$ cat src/rtl/hex_scan_driver_if.sv
// Serial load inputs and decoder-facing scan outputs of hex_scan_driver.
// master drives the serial side, slave is the scan driver itself.
interface hex_scan_driver_if #(
    parameter int NUM_DIGITS = 4
);
    logic                  ser_data;
    logic                  ser_shift;
    logic                  ser_commit;
    logic [3:0]            nibble;
    logic                  latch;
    logic                  blank;
    logic [NUM_DIGITS-1:0] digit_en;
    logic                  frame_done;

    modport master (
        output ser_data,
        output ser_shift,
        output ser_commit,
        input  nibble,
        input  latch,
        input  blank,
        input  digit_en,
        input  frame_done
    );

    modport slave (
        input  ser_data,
        input  ser_shift,
        input  ser_commit,
        output nibble,
        output latch,
        output blank,
        output digit_en,
        output frame_done
    );
endinterface

$ cat src/rtl/hex_scan_driver.sv
// Serially loaded hex value, scanned across NUM_DIGITS displays with
// blank -> latch -> show sequencing per digit for a 7-segment decoder.
module hex_scan_driver #(
    parameter int NUM_DIGITS   = 4,
    parameter int DWELL_CYCLES = 250,
    parameter int BLANK_CYCLES = 2
) (
    input  logic             clk,
    input  logic             reset,
    hex_scan_driver_if.slave bus
);
    localparam int W    = 4 * NUM_DIGITS;
    localparam int IW   = $clog2(NUM_DIGITS);
    localparam int CMAX = (DWELL_CYCLES > BLANK_CYCLES) ?
                          DWELL_CYCLES : BLANK_CYCLES;
    localparam int CW   = $clog2(CMAX + 1);

    localparam logic [1:0] S_BLANK = 2'd0;
    localparam logic [1:0] S_LOAD  = 2'd1;
    localparam logic [1:0] S_SHOW  = 2'd2;

    logic [1:0]            r_state;
    logic [IW-1:0]         r_idx;
    logic [CW-1:0]         r_cnt;
    logic [W-1:0]          r_shadow;
    logic [W-1:0]          r_staging;
    logic [W-1:0]          r_display;
    logic                  r_pending;
    logic [3:0]            r_nibble;
    logic                  r_latch;
    logic                  r_blank;
    logic [NUM_DIGITS-1:0] r_digit_en;
    logic                  r_frame_done;

    logic [IW-1:0]         w_idx_inc;
    logic [3:0]            w_next_nib;
    logic [W-1:0]          w_commit_val;
    logic [W-1:0]          w_wrap_disp;
    logic                  w_last_dig;
    logic                  w_blank_done;
    logic                  w_dwell_done;

    assign w_idx_inc    = r_idx + 1'b1;
    assign w_next_nib   = r_display[{w_idx_inc, 2'b00} +: 4];
    assign w_last_dig   = (r_idx == IW'(NUM_DIGITS - 1));
    assign w_blank_done = (r_cnt == CW'(BLANK_CYCLES - 1));
    assign w_dwell_done = (r_cnt == CW'(DWELL_CYCLES - 1));

    // A commit landing in the wrap cycle bypasses staging.
    assign w_commit_val = bus.ser_commit ? r_shadow : r_staging;
    assign w_wrap_disp  = (bus.ser_commit || r_pending) ?
                          w_commit_val : r_display;

    always_ff @(posedge clk) begin
        if (reset) begin
            r_state      <= S_BLANK;
            r_idx        <= '0;
            r_cnt        <= '0;
            r_shadow     <= '0;
            r_staging    <= '0;
            r_display    <= '0;
            r_pending    <= 1'b0;
            r_nibble     <= 4'd0;
            r_latch      <= 1'b0;
            r_blank      <= 1'b1;
            r_digit_en   <= '0;
            r_frame_done <= 1'b0;
        end else begin
            r_frame_done <= 1'b0;
            if (bus.ser_shift) begin
                r_shadow <= {r_shadow[W-2:0], bus.ser_data};
            end
            if (bus.ser_commit) begin
                r_staging <= r_shadow;
                r_pending <= 1'b1;
            end
            unique case (r_state)
                S_BLANK: begin
                    if (w_blank_done) begin
                        r_state <= S_LOAD;
                        r_cnt   <= '0;
                        r_latch <= 1'b1;
                    end else begin
                        r_cnt <= r_cnt + 1'b1;
                    end
                end
                S_LOAD: begin
                    r_state    <= S_SHOW;
                    r_latch    <= 1'b0;
                    r_blank    <= 1'b0;
                    r_digit_en <= NUM_DIGITS'(1) << r_idx;
                end
                S_SHOW: begin
                    if (w_dwell_done) begin
                        r_state    <= S_BLANK;
                        r_cnt      <= '0;
                        r_blank    <= 1'b1;
                        r_digit_en <= '0;
                        if (w_last_dig) begin
                            r_idx        <= '0;
                            r_display    <= w_wrap_disp;
                            r_nibble     <= w_wrap_disp[3:0];
                            r_pending    <= 1'b0;
                            r_frame_done <= 1'b1;
                        end else begin
                            r_idx    <= w_idx_inc;
                            r_nibble <= w_next_nib;
                        end
                    end else begin
                        r_cnt <= r_cnt + 1'b1;
                    end
                end
                default: begin
                    r_state    <= S_BLANK;
                    r_cnt      <= '0;
                    r_latch    <= 1'b0;
                    r_blank    <= 1'b1;
                    r_digit_en <= '0;
                end
            endcase
        end
    end

    assign bus.nibble     = r_nibble;
    assign bus.latch      = r_latch;
    assign bus.blank      = r_blank;
    assign bus.digit_en   = r_digit_en;
    assign bus.frame_done = r_frame_done;
endmodule

$ cat src/flat_wrapper.sv
// flat-port wrapper written by rule: the top's interface ports become plain ports
module hex_scan_driver_flat 
#(
    parameter int NUM_DIGITS   = 4,
    parameter int DWELL_CYCLES = 250,
    parameter int BLANK_CYCLES = 2
)
  (clk, reset, bus_ser_data, bus_ser_shift, bus_ser_commit, bus_nibble, bus_latch, bus_blank, bus_digit_en, bus_frame_done);
  hex_scan_driver_if #(.NUM_DIGITS(NUM_DIGITS)) bus_i ();
  input  logic clk;
  input  logic reset;
  input wire logic [$bits(bus_i.ser_data)-1:0] bus_ser_data;
  input wire logic [$bits(bus_i.ser_shift)-1:0] bus_ser_shift;
  input wire logic [$bits(bus_i.ser_commit)-1:0] bus_ser_commit;
  output wire logic [$bits(bus_i.nibble)-1:0] bus_nibble;
  output wire logic [$bits(bus_i.latch)-1:0] bus_latch;
  output wire logic [$bits(bus_i.blank)-1:0] bus_blank;
  output wire logic [$bits(bus_i.digit_en)-1:0] bus_digit_en;
  output wire logic [$bits(bus_i.frame_done)-1:0] bus_frame_done;
  assign bus_i.ser_data = bus_ser_data;
  assign bus_i.ser_shift = bus_ser_shift;
  assign bus_i.ser_commit = bus_ser_commit;
  assign bus_nibble = bus_i.nibble;
  assign bus_latch = bus_i.latch;
  assign bus_blank = bus_i.blank;
  assign bus_digit_en = bus_i.digit_en;
  assign bus_frame_done = bus_i.frame_done;
  hex_scan_driver #(.NUM_DIGITS(NUM_DIGITS), .DWELL_CYCLES(DWELL_CYCLES), .BLANK_CYCLES(BLANK_CYCLES)) u_core (.clk(clk), .reset(reset), .bus(bus_i));
endmodule
$ cat config.mk
export PLATFORM = ihp-sg13g2
export DESIGN_NAME = hex_scan_driver_flat
export DESIGN_NICKNAME = d
export VERILOG_FILES = /design/src/rtl/hex_scan_driver_if.sv /design/src/rtl/hex_scan_driver.sv /design/src/flat_wrapper.sv
export SDC_FILE = /design/constraint.sdc
export NUM_CORES = 1
export LEC_CHECK = 0
export BUFFER_PORTS_ARGS = -buffer_cell sg13g2_buf_4
export CORE_MARGIN = 20
export CORE_UTILIZATION = 60
export CTS_BUF_LIST = sg13g2_buf_4
export DETAILED_ROUTE_END_ITERATION = 10
export GPL_TIMING_DRIVEN = 0
export PLACE_DENSITY = 0.8
export SYNTH_ARGS = -nofsm -noshare
export SYNTH_HDL_FRONTEND = slang
export SYNTH_SLANG_ARGS = --single-unit
export TNS_END_PERCENT = 20
$ cat constraint.sdc
create_clock -name clk -period 1.5 [get_ports clk]
set_input_delay 0.15 -clock clk [delete_from_list [all_inputs] [get_ports clk]]
set_output_delay 0.15 -clock clk [all_outputs]
set_load 0.02 [all_outputs]
==> implementation parameters <==
Parameter                              Value

Route
  TritonRoute pass-1 iters    4
  Number of design-rule violations left by the first detailed-router iteration    157
  Routed wire length per instance    22.0 um
  Via-per-instance ratio    5.59
  Count of antenna-violating nets left after detailed routing    0
  Overall routed net length    10,400 um
  Number of DRC violations after detailed routing    0
  Count of vias placed by the detailed router    2,650

Yosys
  Cells after synthesis    341
  Area of the mapped netlist    0.00623 mm^2
  Number of synthesized register bits    72
  Seq/Total Area, Yosys    56.7%
  Syn Area/Cell    18.3 um^2
  Number of warnings printed during yosys synthesis    1
  Number of distinct library cells after synthesis    30

Pwr
  Combinational fraction of design power    4.7%
  LEAKAGE    0.194 uW
  Proportion of total power due to net switching    15.2%
  Power, Total    3680 uW
  Worst VDD drop    6580 uV
  Power Density    496 mW/mm^2
  Power Internal    3120 uW
  Sequential share of power    71.6%
  P_sw    559 uW
  Power share of the clock group    23.7%

Cells and area
  Top library cells by usage in the layout, fill and taps aside    72 x dfrbpq_1, 72 x tiehi, 57 x nand2_1, 36 x buf_4, 35 x a21oi_1
  Final net count    473
  Footprint of the multi-input gates    0.00245 mm^2
  Relative area change from synthesis to final layout    19.0%
  Proportion of layout cells with a drive suffix above 1    9.28%
  # fillers    438
  Area used by sequential logic in the layout    0.00353 mm^2
  Ant diodes    0

Min path
  Hold crit path type    in -> reg

Clock tree
  Number of hold-repair buffers added at the cts stage    0
  Sinks on Clock Net    72
  TritonCTS clock tree    done
  Number of H-tree branching levels    4
  Skew-Pair Late Insertion Delay    0.28 ns
  CTS Buf Count    17
  Clock transition at path regs    0.04 ns
  CTS root buf    buf_4
  Maximum clock path buffer count    2

Setup path
  Max Fanout on Critical Path    8
  Endpoint required time on the critical path    1.66 ns
  CP Capture Point    u_core.r_display[13]
  R2r worst-path depth    10
  Signal arrival time at the worst endpoint    1.55 ns
  Type of element launching the critical path    flip-flop
  Endpoint of the worst-slack reg-to-reg timing path    u_core.r_display[13]
  Type of element capturing the critical path    flip-flop
  Worst Path Class, Setup    reg -> reg
  Beginning of the worst register-to-register path    u_core.r_state[0]
  Start point of the critical path    u_core.r_state[0]
  Worst reg-to-reg setup slack    0.11 ns

STA
  Worst Setup Slack, final    0.108 ns
  Max Slew Vio Count    0
  Clock tree skew after final layout    0.00572 ns
  Pins over their fanout limit    1
  Final hold violation count    0
  Count of final setup violators    0
  Maximum clock frequency    718 MHz
  Period Utilization, post-route    92.8%
  Worst slew margin relative to its limit    85.0%
  RSZ-0062 raised after global routing    no
  Setup tns final    0 ns
  Final Critical Period    1.39 ns
  Slew at the pin closest to its max-slew limit    0.376 ns

Floorplanning
  Initial Util    62.5%
  Placement Rows    26
  Die Footprint    0.0201 mm^2
  Num tapcells    0
  Count of boundary I/O pins    16
  Die Y-Extent    142 um
  Placeable Area    0.00995 mm^2
  Die outline width    142 um

Placement
  Number of input and output port buffers inserted    14
  Placement Setup Slack    -0.0762 ns
  Post-detail-place hpwl    8110 um
  Final RePlAce weighted congestion    0.461

Global routing
  Overall Global Routing Usage    7.64%
  Vias in the first global route    2,681
  Maximum number of pins on one net before global-route repair    17
  First-pass GRT wire length    16,800 um
  Overall overflow remaining after global route    0
  Initial antenna violation count    0

Outcome
  Status    complete, but fails checks
  Violations in the final reports    max-fanout violations

Run
  Max cap viols    0
==> per-stage QoR <==
step / std cells / instance area (um^2) / util, % / hold WS (ns)
CTS: 471 / 7380 / 74.2 / 0.0339
detailed placement: 443 / 7070 / 71.0 / 0.280
floorplan: 412 / 6740 / - / 0.252
global route: 474 / 7410 / 74.4 / 0.0437
global placement: 426 / 6940 / 69.8 / 0.273
finish: 474 / 7410 / 74.4 / 0.0535
==> critical path, cell delays in order (launching register included) <==
cell and delay [ns]:
dfrbpq_1 0.17, buf_4 0.07, buf_1 0.15, nor2b_2 0.11, nor2b_1 0.16, and3_1 0.14, buf_2 0.11, buf_8 0.09
buf_2 0.11, nand2_1 0.08, a21oi_2 0.07
==> registers in the layout (all words and copies together), names as in the netlist, 2 cells and up <==
name                 flops
u_core.r_shadow         16
u_core.bus.digit_en      4
u_core.r_idx             2
u_core.bus.nibble        4
u_core.r_display        16
u_core.r_staging        16
u_core.r_state           2
u_core.r_cnt             8
==> worst min-delay path by stage <==
stage                      startpoint                      to  slack, ns  cells past startpoint
2_1_floorplan            bus_ser_data      u_core.r_shadow[0]       0.25                      2
3_3_place_gp   u_core.bus.digit_en[2]  u_core.bus.digit_en[2]       0.27                      2
3_5_place_dp   u_core.bus.digit_en[3]  u_core.bus.digit_en[3]       0.28                      2
4_1_cts                  bus_ser_data      u_core.r_shadow[0]       0.03                      3
5_1_grt                  bus_ser_data      u_core.r_shadow[0]       0.04                      3
6_report                 bus_ser_data      u_core.r_shadow[0]       0.05                      3
==> Yosys cell counts <==
| library cell | count | area share, % |
|---|---|---|
| a21oi_1 | 35 | 5.1 |
| nor2b_1 | 24 | 3.5 |
| nand2b_2 | 1 | 0.23 |
| a22oi_1 | 1 | 0.17 |
| nor4_2 | 1 | 0.35 |
| and2_1 | 5 | 0.73 |
| tiehi | 1 | 0.12 |
| mux2_1 | 26 | 7.6 |
| buf_2 | 2 | 0.29 |
| nand2_1 | 57 | 6.6 |
| nand2b_1 | 27 | 3.9 |
| dfrbpq_1 | 72 | 57 |
| nand3_1 | 5 | 0.73 |
| nor4_1 | 3 | 0.52 |
| a21oi_2 | 1 | 0.23 |
| o21ai_1 | 10 | 1.5 |
| buf_4 | 5 | 1.2 |
| nor2_1 | 17 | 2.0 |
| and3_1 | 1 | 0.20 |
| nand3b_1 | 2 | 0.41 |
| xor2_1 | 5 | 1.2 |
| nand4_1 | 5 | 0.87 |
| buf_8 | 1 | 0.38 |
| xnor2_1 | 3 | 0.70 |
| or2_1 | 4 | 0.58 |
| inv_1 | 7 | 0.61 |
| buf_1 | 12 | 1.4 |
| a21o_1 | 3 | 0.61 |
| nor3_1 | 3 | 0.44 |
| mux4_1 | 2 | 1.2 |
==> area by class of cell <==
class	count	share of cell area (%)
sequential	72	47.6
multi-input combinational	241	33.1
tie	72	7.06
timing repair buffer	37	5.02
clock buffer	17	3.33
buffer	20	2.72
clock inverter	8	0.588
inverter	7	0.514
==> per-layer routing <==
metal	track usage (%)	vias up	wire length (um)
Metal1	-	1376	-
Metal2	21.9	1187	5940
Metal3	10.2	85	3930
Metal4	0	2	532
Metal5	0	-	12
==> cells by family (layout without fill, tap and decap cells) <==
logic type      Yosys count  in the layout  synth area share (%)
mux                      28             28                  8.80
compound gates           50             50                  7.58
buf+inv                  27             89                  3.85
simple gates            155            155                  21.1
flops                    72             72                  56.7
xor+xnor                  8              8                  1.87
other cells               1             72                 0.117
==> power by group through the flow <==
stage	Clock (uW)	Combinational (uW)	Sequential, uW
after floorplan	0	110	2660
after global placement	0	150	2660
after detailed placement	0	165	2660
after CTS	891	167	2630
after global routing	960	192	2630
final	870	174	2630
==> what timing repair did <==
action | 4_1_cts | 5_1_grt
endpoints found under the hold margin | 0 | 0
setup endpoints to repair | 9 | 8
gates resized for setup | 1 | 1
pin swaps | 2 | 0
setup buffers | 3 | 3
No activity file was read; power rests on OpenSTA's default activity.
